### config.mk
export PLATFORM = asap7
export DESIGN_NAME = spi_slave_link
export DESIGN_NICKNAME = d
export VERILOG_FILES = /design/src/rtl/spi_slave_link.sv
export SDC_FILE = /design/constraint.sdc
export NUM_CORES = 1
export LEC_CHECK = 0
export BUFFER_PORTS_ARGS = -buffer_cell BUFx4_ASAP7_75t_R
export CORE_AREA = 2.5 2.5 11.3 15
export CORNER = BC
export CTS_BUF_LIST = BUFx8_ASAP7_75t_R BUFx16f_ASAP7_75t_R
export DETAILED_ROUTE_END_ITERATION = 10
export DIE_AREA = 0 0 13.8 17.5
export PLACE_DENSITY = 0.68
export SKIP_LAST_GASP = 1
export SYNTH_ARGS = -nofsm -noshare
export SYNTH_HDL_FRONTEND = slang
export SYNTH_SLANG_ARGS = --single-unit
### constraint.sdc
# times in ps, capacitances in fF
create_clock -name clk -period 350 [get_ports clk]
set_clock_uncertainty 20 [all_clocks]
set_input_delay 35 -clock clk [delete_from_list [all_inputs] [get_ports clk]]
set_output_delay 35 -clock clk [all_outputs]
set_load 1 [all_outputs]
### src/rtl/spi_slave_link.sv
// SPI mode-0 slave endpoint, MSB first, oversampled in the clk domain.
// SCLK/SS_n/MOSI are synchronized and SCLK edges are detected locally.
// Received words leave on a pulse interface. Transmit words come from a
// small FIFO and are shifted out on MISO.
// Ports:
//   clk, rst             system clock, async active-high reset
//   SCLK, SS_n, MOSI     SPI pins from the master (asynchronous)
//   MISO                 registered slave-out data
//   tx_data/valid/ready  TX FIFO push interface
//   rx_data, rx_valid    last received word, one-clk update pulse
//   frame_active         high while synchronized SS_n is low
//   tx_underrun          pulse when IDLE_WORD is loaded from an empty FIFO
module spi_slave_link #(
   parameter int unsigned       DATA_W      = 8,
   parameter int unsigned       SYNC_STAGES = 2,
   parameter int unsigned       TX_DEPTH    = 4,
   parameter logic [DATA_W-1:0] IDLE_WORD   = '0
) (
   input  logic              clk,
   input  logic              rst,
   input  logic              SCLK,
   input  logic              SS_n,
   input  logic              MOSI,
   output logic              MISO,
   input  logic [DATA_W-1:0] tx_data,
   input  logic              tx_valid,
   output logic              tx_ready,
   output logic [DATA_W-1:0] rx_data,
   output logic              rx_valid,
   output logic              frame_active,
   output logic              tx_underrun
);

   localparam int unsigned PTR_W = $clog2(TX_DEPTH);
   localparam int unsigned CNT_W = PTR_W + 1;
   localparam int unsigned BIT_W = $clog2(DATA_W + 1);

   typedef enum logic {ST_IDLE, ST_ACTIVE} state_t;

   state_t                 state;
   logic [SYNC_STAGES-1:0] sclk_sync, ss_sync, mosi_sync;
   logic                   sclk_d;
   logic [BIT_W-1:0]       bit_cnt;
   logic [DATA_W-1:0]      rx_shift, tx_shift;
   logic                   rx_done;
   logic [DATA_W-1:0]      mem [TX_DEPTH];
   logic [PTR_W-1:0]       rd_ptr, wr_ptr;
   logic [CNT_W-1:0]       count, count_nxt;

   logic sclk_s, ss_s, mosi_s;
   logic enter, leave, in_frame, rise, fall, load, fifo_empty, push, pop;

   assign sclk_s = sclk_sync[SYNC_STAGES-1];
   assign ss_s   = ss_sync[SYNC_STAGES-1];
   assign mosi_s = mosi_sync[SYNC_STAGES-1];

   // Frame transitions take priority over any SCLK edge seen in the same clk
   always_comb begin
      enter      = (state == ST_IDLE) && !ss_s;
      leave      = (state == ST_ACTIVE) && ss_s;
      in_frame   = (state == ST_ACTIVE) && !ss_s;
      rise       = in_frame && sclk_s && !sclk_d;
      fall       = in_frame && !sclk_s && sclk_d;
      load       = enter || (fall && (bit_cnt == '0));
      fifo_empty = (count == '0);
      push       = tx_valid && tx_ready;
      pop        = load && !fifo_empty;
      count_nxt  = count + CNT_W'(push) - CNT_W'(pop);
   end

   // FIFO storage needs no reset; occupancy is tracked by count
   always_ff @(posedge clk) begin
      if (push) mem[wr_ptr] <= tx_data;
   end

   // Synchronizers, FIFO pointers, frame FSM and shift registers
   always_ff @(posedge clk or posedge rst) begin
      if (rst) begin
         sclk_sync    <= '0;
         ss_sync      <= '1;
         mosi_sync    <= '0;
         sclk_d       <= 1'b0;
         state        <= ST_IDLE;
         bit_cnt      <= '0;
         rx_shift     <= '0;
         tx_shift     <= '0;
         rx_done      <= 1'b0;
         rd_ptr       <= '0;
         wr_ptr       <= '0;
         count        <= '0;
         tx_ready     <= 1'b1;
         MISO         <= 1'b0;
         rx_data      <= '0;
         rx_valid     <= 1'b0;
         frame_active <= 1'b0;
         tx_underrun  <= 1'b0;
      end else begin
         sclk_sync <= {sclk_sync[SYNC_STAGES-2:0], SCLK};
         ss_sync   <= {ss_sync[SYNC_STAGES-2:0], SS_n};
         mosi_sync <= {mosi_sync[SYNC_STAGES-2:0], MOSI};
         sclk_d    <= sclk_s;

         // Completed word is published one clk after its last bit
         rx_done  <= 1'b0;
         rx_valid <= rx_done;
         if (rx_done) rx_data <= rx_shift;

         tx_underrun <= load && fifo_empty;
         if (push) wr_ptr <= wr_ptr + PTR_W'(1);
         if (pop)  rd_ptr <= rd_ptr + PTR_W'(1);
         count    <= count_nxt;
         tx_ready <= (count_nxt != CNT_W'(TX_DEPTH));

         case (state)
            ST_IDLE: begin
               MISO <= 1'b0;
               if (enter) begin
                  state        <= ST_ACTIVE;
                  frame_active <= 1'b1;
                  bit_cnt      <= '0;
                  tx_shift     <= fifo_empty ? IDLE_WORD : mem[rd_ptr];
               end
            end
            ST_ACTIVE: begin
               if (leave) begin
                  // Partial words in either direction are dropped
                  state        <= ST_IDLE;
                  frame_active <= 1'b0;
                  bit_cnt      <= '0;
                  MISO         <= 1'b0;
               end else begin
                  MISO <= tx_shift[DATA_W-1];
                  if (rise) begin
                     rx_shift <= {rx_shift[DATA_W-2:0], mosi_s};
                     if (bit_cnt == BIT_W'(DATA_W - 1)) begin
                        bit_cnt <= '0;
                        rx_done <= 1'b1;
                     end else begin
                        bit_cnt <= bit_cnt + BIT_W'(1);
                     end
                  end
                  if (fall) begin
                     if (bit_cnt == '0)
                        tx_shift <= fifo_empty ? IDLE_WORD : mem[rd_ptr];
                     else
                        tx_shift <= {tx_shift[DATA_W-2:0], 1'b0};
                  end
               end
            end
            default: state <= ST_IDLE;
         endcase
      end
   end

endmodule

== After elaboration in Yosys (flattened, before gate mapping) ==
Memories as Yosys holds them, arrays and structs flattened.
Index checks and enable logic that the tools add are counted.
Operators by class
  add/sub/neg operators: 5
  eq/ne operators: 7
  muxes and demuxes: 25
  bitwise operators: 2
  reduce and logical (&&, ||, !) cells: 22
Operators with widths (count)
  8-bit 2-to-1 mux: 5
  4-bit 2-to-1 mux: 4
  8-bit one-hot mux with 2 select lines: 1
  1-bit logical AND: 11
  1-bit 2-to-1 mux: 11
  4-bit one-hot mux with 2 select lines: 1
  1-bit one-hot mux with 2 select lines: 3
  3-bit AND reduction: 2
  2-bit by 1-bit adder with 2-bit output, second input constant: 2
  4-bit by 1-bit adder with 4-bit output, second input constant: 1
  4-bit by 3-bit equality test with 1-bit output, second input constant: 1
  1-bit logical NOT: 4
  4-bit logical NOT: 1
  2-bit by 1-bit != test with 1-bit output, second input constant: 2
  2-bit != test, second input constant: 2
  2-bit AND reduction: 2
  3-bit by 1-bit adder with 3-bit output: 1
  3-bit logical NOT: 1
  3-bit by 1-bit != test with 1-bit output, second input constant: 1
  3-bit != test, second input constant: 1
  3-bit by 1-bit subtractor with 3-bit output: 1
  1-bit inverter: 2
  1-bit logical OR: 1
Word-level totals
  flip-flop bits (word level): 49
  bits in writable memories: 32
  output and inout port bits: 13
  memories: 1
Memories
  mem: depth 4, width 8, rd ports 1, clocked after Yosys merged registers in 0, wr ports 1, RTL line 46  | logic [DATA_W-1:0] mem [TX_DEPTH];

== Longest topological paths before layout ==
Gate-level depths: netlist of run 1.
  depth after elaboration: 9
  mapped depth: 11
  gate-level depth less buffers: 10

== Least setup slack after synthesis of run 1 ==
No wires, ideal clock.
  path kind: register to register
  from: register bit_cnt[2]
  to: register tx_ready
  setup time: 14.6 ps
  data arrival time: 261.2 ps
  required time: 315.4 ps
  slack: 54.2 ps
  stages on the path, launching flop included: 12
  path buffers: 1
  clock period less this slack: 295.8 ps
  cell sequence: DFFASRHQNx1 AND4x1 OR2x2 BUFx6f AND3x1 XOR2x2 NOR2x1 FAx1 XNOR2x2 XNOR2x2 NAND2x1 OR2x6
Between the ends
  word-level cells in the longest chain between the ends: 6
RTL lines
  from (decl): RTL line 43  | logic [BIT_W-1:0] bit_cnt;
  from (signal assigned): RTL line 139  | bit_cnt <= bit_cnt + BIT_W'(1);
  4-bit logical NOT: RTL line 64  | load = enter || (fall && (bit_cnt == '0));
  1-bit logical AND: RTL line 64
  1-bit logical OR: RTL line 64
  1-bit logical AND: RTL line 67  | pop = load && !fifo_empty;
  3-bit by 1-bit subtractor with 3-bit output: RTL line 68  | count_nxt = count + CNT_W'(push) - CNT_W'(pop);
  via count_nxt[2]: RTL line 48  | logic [CNT_W-1:0] count, count_nxt;
  3-bit != test: RTL line 112  | tx_ready <= (count_nxt != CNT_W'(TX_DEPTH));
  to (signal assigned): RTL line 112
  to (decl): RTL line 27  | output logic tx_ready,
The timed path passes the listed nets, and every way through them passes these cells.
A chain may end at the register's enable or synchronous reset.

== Worst setup path after layout of run 1 ==
Ends and elaborated chain as after synthesis.

==> metrics.csv, run 1 <==
metric,value,unit
M2 Wirelength,316,um
ys async rst share,60.49,%
Ant. Diodes,0,
Worst Path Max Fanout,10,
Die Height,17.50,um
status,"finished, final reports clean",
clock buffer depth,2,
critical path class,reg2reg,
sw frac,32.20,%
max-cap violation count,0,
H-tree depth,3,
clock latency at the later pin of the worst-skew pair,42,ps
Fin Hold WS,1.853,ps
Synth area leaders,"DFFASRHQNx1 (36%), DFFHQNx1 (18%), NAND2x1 (11%)",
IO Count,27,
cell area after layout,61.76,um^2
#FFs+latches synth,81,
setup ws final,42.05,ps
Setup Buffers After CTS,0,
vias per cell,5.782,
cells after synthesis,347,
"Distinct cells, synth",32,
die width,13.80,um
Pwr Density,22480,mW/mm^2
Initial Util,49.22,%
share of layout cells above drive strength 1,33.64,%
crit path max-delay cell type,DFFASRHQNx1,
P_int,0.9413,mW
WL per Instance,1.524,um
drc violations,0,
FP Rows,45,
Clk pwr share,19.1,%
Detailed Place HPWL,577.1,um
"Seq/Total Area, Yosys",53.34,%
Final Max Tran Viols,0,
CP endpoint kind,flop,
Area Growth Syn to Fin,18.06,%
setup violators final,0,
"count leader, synth",NAND2x1,
Comb power frac,36.5,%
Ys Warns,1,
gpl congestion,0.5825,
CP cell instances,AND4x1 > OR2x2 > AND3x1 > XOR2x2 > NOR2x1 > FAx1 > XNOR2x2 > XNOR2x2 > NAND2x1 > OR2x6,
Root Buffer,BUFx8,
Leak,31.84,nW
Port Buf Inserts,26,
sequential share of power,44.3,%
Final Hold Fails,0,
Tot GR Track Use,4.358,%
worst IR drop on VDD,4.641,mV
CTS Sinks,81,
first-pass GRT wire length,1394,um
"slowest stage delay, CP",58,ps
syn avg cell area,0.1508,um^2
largest net degree at the start of global routing,50,
max frequency,3247,MHz
total negative slack,0,ps
die area,241.5,um^2
vias in the first global route,2974,
final net count,447,
CP Data Arrival Time,314,ps
Inserted Clock Buffers,9,
Area after DPL,58.47,um^2
ANT nets after route,0,
M4 routed WL,47,um
type of origin of the critical path,flop,
CTS tree,done,
Hold Path Class,in2reg,
DRT Pass-1 Iters,3,
Yosys top cell by area,DFFASRHQNx1,
M3 routed WL,401,um
GRT overflow,0,
crit share post-route,87.99,%
CP required,357,ps
Post-synth top cells,"NAND2x1 (63), DFFASRHQNx1 (49), OA21x2 (49), INVx1 (45), DFFHQNx1 (32)",
ys flop type,DFFASRHQNx1,
RSZ-0062 raised after global routing,no,
"Clk pin slew, worst setup/hold paths",12,ps
CORE AREA,106.3,um^2
P_sw,0.4470,mW
Mapped Area,52.31,um^2
Least-Margin Pin Slew,118.8,ps
post-synth top area share,35.51,%
Rel. slew slack,62.86,%
WL final,803,um
dpl ws,46.97,ps
CP most frequent cell,XNOR2x2,
DR iter-0 viols,51,
routed via count,3047,
Final min period,308.0,ps
## routing by layer
layer / part of all wire, % / global-route usage (%)
M2: 39 / 9.122
M7: 0 / 0
M4: 5.9 / 1.450
M6: 0 / 0
M5: 4.7 / 2.055
M3: 50 / 8.649
## registers in the layout, summed over array words and instances (netlist names), 2 cells and up
name / flops
tx_shift: 8
rx_data: 8
sclk_sync: 2
rx_shift: 8
rd_ptr: 2
count: 3
mosi_sync: 2
mem: 32
bit_cnt: 4
wr_ptr: 2
ss_sync: 2
## cell type report
cell class | count | area [um^2]
clock inverters | 5 | 0.2770
clock buffers | 11 | 1.925
multi-input cells | 201 | 20.82
tie cells | 49 | 2.143
repair buffers | 43 | 3.980
well taps | 90 | 2.624
fillers | 583 | 44.53
flip-flops and latches | 81 | 27.91
inverters | 47 | 2.085
## kinds of logic (layout without fill, tap and decap cells)
logic type                 after synthesis  count (layout)  share of synthesized area (%)
DFF                                     81              81                          53.34
and+or+nand+nor                         94              94                          16.00
other                                    1              49                        0.08361
adders and majority gates                2               2                         0.6410
xor gates and xnor gates                 9               9                          2.787
buffers and inverters                   64             106                          6.773
AOI/OAI and AO/OA                       96              96                          20.37
## final timing paths
check / from / to / slack [ps] / cells past startpoint
max in group asynchronous: rst / ss_sync[0] / 245 / 4
hold / removal: SCLK / sclk_sync[0] / 2 / 3
setup reg to reg: bit_cnt[2] / tx_ready / 42 / 10
min in group asynchronous: rst / rx_data[4] / 7 / 4
hold reg to reg: ss_sync[0] / ss_sync[1] / 12 / 1
setup / recovery: bit_cnt[2] / tx_ready / 42 / 10
## power by group through the flow
stage / Sequential, mW / Clock, mW / Combinational (mW)
2_1_floorplan: 0.598 / 0 / 0.492
3_3_place_gp: 0.624 / 0 / 0.501
3_5_place_dp: 0.625 / 0 / 0.505
4_1_cts: 0.617 / 0.269 / 0.511
5_1_grt: 0.625 / 0.280 / 0.535
6_report: 0.616 / 0.266 / 0.507
## what timing repair did
action / CTS / global route
endpoints found under the hold margin: 35 / 3
hold buffers: 14 / 1
gates resized for setup: 0 / 0
setup endpoints to repair: 0 / 0
## layout by cell type (no fill, tap or decap)
| master | count |
|---|---|
| BUFx4 | 26 |
| OAI22x1 | 1 |
| INVx2 | 3 |
| NAND2x1 | 63 |
| BUFx2 | 15 |
| OA21x2 | 49 |
| OAI21x1 | 11 |
| AND3x1 | 4 |
| AOI21x1 | 7 |
| AND4x2 | 1 |
| BUFx6f | 1 |
| BUFx8 | 11 |
| XNOR2x2 | 7 |
| OR2x6 | 1 |
| OR3x1 | 6 |
| OR4x1 | 1 |
| AO32x1 | 1 |
| AND2x2 | 12 |
| XOR2x2 | 1 |
| MAJx2 | 1 |
| AO21x1 | 4 |
| DFFASRHQNx1 | 49 |
| INVx1 | 48 |
| AND4x1 | 1 |
| XNOR2x1 | 1 |
| OR2x2 | 2 |
| AOI211x1 | 1 |
| INVx4 | 1 |
| OA211x2 | 15 |
| TIEHIx1 | 49 |
| BUFx3 | 1 |
| FAx1 | 1 |
| DFFHQNx1 | 32 |
| NOR2x1 | 3 |
| AOI22x1 | 7 |
## metrics by stage
stage | power [mW] | utilization [%] | std cells
after CTS | 1.397 | 58.04 | 526
final | 1.388 | 58.11 | 527
after global routing | 1.441 | 58.11 | 527
after detailed placement | 1.130 | 55.01 | 496
after global placement | 1.125 | 55.01 | 496
after floorplan | 1.090 | - | 395
## worst max-delay path: cells and delay by family, from the launching register on
kind	cells	cell delay, ps
and+or+nand+nor	6	113
xor gates and xnor gates	3	81
DFF	1	58
adders and majority gates	1	20
Note: power is estimated with default switching activity, not from simulation.
==> inputs of run 2 (changes only) <==
Clock period 350 ps to 380 ps, I/O delays scaled along.
==> run 2 against run 1 <==
Against the previous run:
- non-clock buffer count shrank 1
- global-route usage barely moved
- clock-buffer cell count shrank 2
- maximum frequency grew 0.61%
- flip-flop and latch count stayed put
- critical path depth is the same
- design area shrank 0.47%
- critical endpoint unchanged
- largest cell class unchanged
==> metrics.csv, run 2 (synthesis gave the netlist of run 1 again) <==
metric,value,unit
status,"finished, final reports clean",
routed via count,3025,
Detailed Place HPWL,593.9,um
Die Height,17.50,um
Setup Buffers After CTS,0,
CP endpoint kind,flop,
fin cells,526,
max frequency,3267,MHz
vias per cell,5.751,
clock latency at the later pin of the worst-skew pair,40,ps
die area,241.5,um^2
max FFs per register,32,
Final Hold Fails,0,
H-tree depth,3,
CTS Sinks,81,
Least-Margin Pin Slew,135.2,ps
"Most flops, register",mem,
"most common cell after layout, fill and taps aside",NAND2x1,
IO Count,27,
drc violations,0,
"slowest stage delay, CP",58,ps
Leak,31.57,nW
Worst Path Max Fanout,10,
CP bufs+invs,0,
WL per Instance,1.532,um
DRT Pass-1 Iters,3,
critical path class,reg2reg,
Port Buf Inserts,26,
final net count,446,
first-pass GRT wire length,1393,um
CP Data Arrival Time,313,ps
Root Buffer,BUFx8,
max-cap violation count,0,
CORE AREA,106.3,um^2
placed insts,496,
CTS tree,done,
Ant. Diodes,0,
type of origin of the critical path,flop,
CP cell instances,AND4x1 > OR2x2 > AND3x1 > XOR2x2 > NOR2x1 > FAx1 > XNOR2x2 > XNOR2x2 > NAND2x1 > OR2x6,
ANT nets after route,0,
largest net degree at the start of global routing,50,
total negative slack,0,ps
Rel. slew slack,57.76,%
Final Max Tran Viols,0,
worst IR drop on VDD,4.347,mV
die width,13.80,um
"Clk pin slew, worst setup/hold paths",12,ps
Inserted Clock Buffers,9,
setup violators final,0,
DR iter-0 viols,115,
RSZ-0062 raised after global routing,no,
FP Rows,45,
crit path max-delay cell type,DFFASRHQNx1,
WL final,806,um
Final min period,306.1,ps
Tot GR Track Use,4.387,%
gpl congestion,0.5798,
Hold Path Class,in2async,
vias in the first global route,2907,
CP required,387,ps
post-layout util,57.83,%
setup ws final,73.91,ps
Area Growth Syn to Fin,17.50,%
"commonest non-fill, non-tap cells in the layout","NAND2x1 (63), DFFASRHQNx1 (49), TIEHIx1 (49), OA21x2 (49), INVx1 (48)",
dpl ws,76.59,ps
share of layout cells above drive strength 1,33.49,%
crit share post-route,80.55,%
GRT overflow,0,
Initial Util,49.22,%
crit-path leading delay family,simple AND/OR/NAND/NOR gates,
Pwr Density,20520,mW/mm^2
clock buffer depth,2,
CP most frequent cell,XNOR2x2,
[run 2: per-layer routing]
metal / routed length (um) / track usage, %
M2: 301 / 9.015
M6: 0 / 0
M5: 43 / 2.154
M7: 0 / 0
M3: 410 / 8.674
M4: 50 / 1.611
[run 2: power by group]
| part | internal [mW] | switching [mW] | total [mW] |
|---|---|---|---|
| sequential | 0.464 | 0.105 | 0.569 |
| clock | 0.114 | 0.112 | 0.226 |
| combinational | 0.269 | 0.197 | 0.466 |
| total | 0.846 | 0.415 | 1.26 |
[run 2: worst paths after layout]
kind	startpoint	end	slack (ps)	depth (start not counted)
hold reg to reg	ss_sync[0]	ss_sync[1]	11	1
hold / removal	rst	rx_data[4]	1	3
max in group asynchronous	rst	ss_sync[0]	290	3
setup reg to reg	bit_cnt[2]	tx_ready	74	10
min in group clk	SS_n	ss_sync[0]	5	3
setup / recovery	bit_cnt[2]	tx_ready	74	10
[run 2: worst reg2reg max path, delay by kind of cell (launching register included)]
kind	cells	stage delay, ps
fa+ha+maj	1	20
xor+xnor	3	81
simple gates	6	114
flops	1	58
[run 2: stage by stage]
| stage | hold slack, ps | area (um^2) | total power [mW] |
|---|---|---|---|
| detailed placement | 11.50 | 58.47 | 1.043 |
| CTS | 3.970 | 61.47 | 1.269 |
| global placement | 11.13 | 58.47 | 1.037 |
| floorplan | 8.028 | 54.41 | 1.004 |
| finish | 0.9533 | 61.47 | 1.261 |
| global route | 0.7779 | 61.47 | 1.309 |
[run 2: timing repair]
item                      4_1_cts  5_1_grt
resized for setup               0        0
hold buffers                   14        0
hold endpoints to repair       35        0
[run 2: cell type report]
cell class              instances  area, um^2
clock buffers                   9       1.575
multi-input cells             201       20.82
well taps                      90       2.624
repair buffers                 42       3.907
tie cells                      49       2.143
inverters                      47       2.085
clock inverters                 7      0.4082
flip-flops and latches         81       27.91
fillers                       567       44.82
==> inputs of run 3 (changes only) <==
Settings changed: PLACE_DENSITY 0.68 to 0.71.
Clock period 380 ps to 260 ps, I/O delays scaled along.
==> run 3 against run 2 <==
Against the previous run:
- the run now ends with setup timing unresolved
- sequential power rose by 41%
- total power rose by 51%
- clock power rose by 58%
- largest power group unchanged
- maximum frequency rose by 14%
- die area did not move
- utilization rose by 2.8 points
- highest routed layer unchanged
- worst hold slack improved by 3.7 ps
- flip-flop and latch count did not move
- via count rose by 4.3%
- register-to-register slack got worse by 82 ps
- first-iteration DRC count fell by 30%
- sequential share of layout area fell by 2.1 points
==> metrics.csv, run 3 (synthesis gave the netlist of run 1 again) <==
metric,value,unit
dpl ws,-8.744,ps
post-layout util,60.62,%
vias in the first global route,3081,
vias per cell,5.654,
Die Height,17.50,um
P_sw,0.6088,mW
crit share post-route,103.3,%
ANT nets after route,0,
sequential share of power,42.3,%
M2 Wirelength,294,um
GRT overflow,0,
Hold Path Class,in2async,
"slowest stage delay, CP",43,ps
Tot GR Track Use,4.265,%
Area after DPL,60.33,um^2
"commonest non-fill, non-tap cells in the layout","NAND2x1 (63), DFFASRHQNx1 (49), TIEHIx1 (49), OA21x2 (49), INVx1 (47)",
Clk pwr share,18.8,%
max-cap violation count,0,
die area,241.5,um^2
max FFs per register,32,
Pwr Density,29520,mW/mm^2
Port Buf Inserts,26,
largest net degree at the start of global routing,26,
status,"finished, violations left",
Root Buffer,BUFx8,
"Most flops, register",mem,
M3 routed WL,436,um
RSZ-0062 raised after global routing,yes,
Final Hold Fails,0,
CP cell instances,AND4x1 > OR2x2 > AND3x4 > XOR2x2 > NOR2x1 > FAx1 > XNOR2x2 > XNOR2x2 > NAND2x1 > OR2x6,
setup ws final,-8.497,ps
Initial Util,49.22,%
CP bufs+invs,0,
"Clk pin slew, worst setup/hold paths",12,ps
routed via count,3155,
crit path max-delay cell type,DFFASRHQNx1,
Detailed Place HPWL,606.4,um
FP Rows,45,
Worst Path Max Fanout,3,
worst reg2reg path depth,10,
gpl congestion,0.5525,
P_int,1.293,mW
share of layout cells above drive strength 1,38.46,%
setup violators final,1,
Area Growth Syn to Fin,23.16,%
drc violations,0,
final net count,478,
sw frac,32.01,%
failing checks,setup timing,
cell area after layout,64.43,um^2
total negative slack,-8.497,ps
placed insts,516,
die width,13.80,um
"most common cell after layout, fill and taps aside",NAND2x1,
M4 routed WL,42,um
fin cells,558,
first-pass GRT wire length,1389,um
WL final,801,um
CP endpoint kind,flop,
Comb power frac,38.9,%
Final min period,268.5,ps
CP most frequent cell,XNOR2x2,
clock latency at the later pin of the worst-skew pair,41,ps
Least-Margin Pin Slew,106.2,ps
Final Max Tran Viols,0,
DRT Pass-1 Iters,4,
IO Count,27,
Fin Hold WS,4.652,ps
critical path class,reg2reg,
type of origin of the critical path,flop,
max frequency,3724,MHz
clock buffer depth,2,
CTS Sinks,81,
Ant. Diodes,0,
DR iter-0 viols,80,
worst IR drop on VDD,7.712,mV
crit-path leading delay family,simple AND/OR/NAND/NOR gates,
Setup Buffers After CTS,0,
Worst path depth,10,
Inserted Clock Buffers,9,
Leak,34.56,nW
WL per Instance,1.435,um
CORE AREA,106.3,um^2
Rel. slew slack,66.80,%
H-tree depth,3,
CP Data Arrival Time,275,ps
CP required,267,ps
Pwr Total,1.902,mW
CTS tree,done,
-- run 3: cell types whose count changed in the layout (fill, tap and decap cells not counted) --
cell / previous run / this run
BUFx3: 1 / 21
INVx3: 3 / 1
BUFx2: 14 / 26
INVx2: 3 / 4
BUFx8: 9 / 11
AND3x1: 4 / 3
AND3x4: 0 / 1
INVx1: 48 / 47
-- run 3: routing by layer --
| metal | share of wire [%] | track usage [%] | up-vias |
|---|---|---|---|
| M4 | 5.2 | 1.450 | 28 |
| M3 | 54 | 9.255 | 76 |
| M2 | 37 | 8.385 | 1753 |
| M1 | - | - | 1298 |
| M7 | 0 | 0 | - |
| M6 | 0 | 0 | 0 |
| M5 | 3.5 | 1.541 | 0 |
-- run 3: what timing repair did --
action                                 in CTS  in global routing
setup endpoints to repair                   1                  1
resized for setup                           0                  0
endpoints found under the hold margin      46                  0
pin swaps                                   1                  0
hold buffers                               26                  0
-- run 3: worst paths after layout --
check                                    end  slack (ps)          from
worst max-delay path                tx_ready          -8    bit_cnt[1]
worst min-delay path            mosi_sync[0]           5           rst
worst max register to register      tx_ready          -8    bit_cnt[1]
worst min register to register  mosi_sync[1]          10  mosi_sync[0]
max in group asynchronous        rx_shift[3]         149           rst
min in group clk                mosi_sync[0]           5          MOSI
-- run 3: cell type report --
type / instances / area (um^2)
Inverter: 47 / 2.085
Clock buffer: 11 / 1.925
Clock inverter: 5 / 0.2770
Sequential cell: 81 / 27.91
Tap cell: 90 / 2.624
Multi-Input combinational cell: 201 / 20.94
Fill cell: 568 / 41.86
Tie cell: 49 / 2.143
Timing Repair Buffer: 74 / 6.532
-- run 3: worst min-delay path: cells and delay by family --
kind     cells  cell delay (ps)
buf+inv      3               67
-- run 3: power groups by stage --
| stage | clock (mW) | sequential, mW | combinational, mW |
|---|---|---|---|
| 2_1_floorplan | 0 | 0.804 | 0.663 |
| 4_1_cts | 0.362 | 0.806 | 0.744 |
| 3_3_place_gp | 0 | 0.815 | 0.726 |
| 6_report | 0.357 | 0.804 | 0.740 |
| 5_1_grt | 0.375 | 0.815 | 0.778 |
| 3_5_place_dp | 0 | 0.817 | 0.733 |
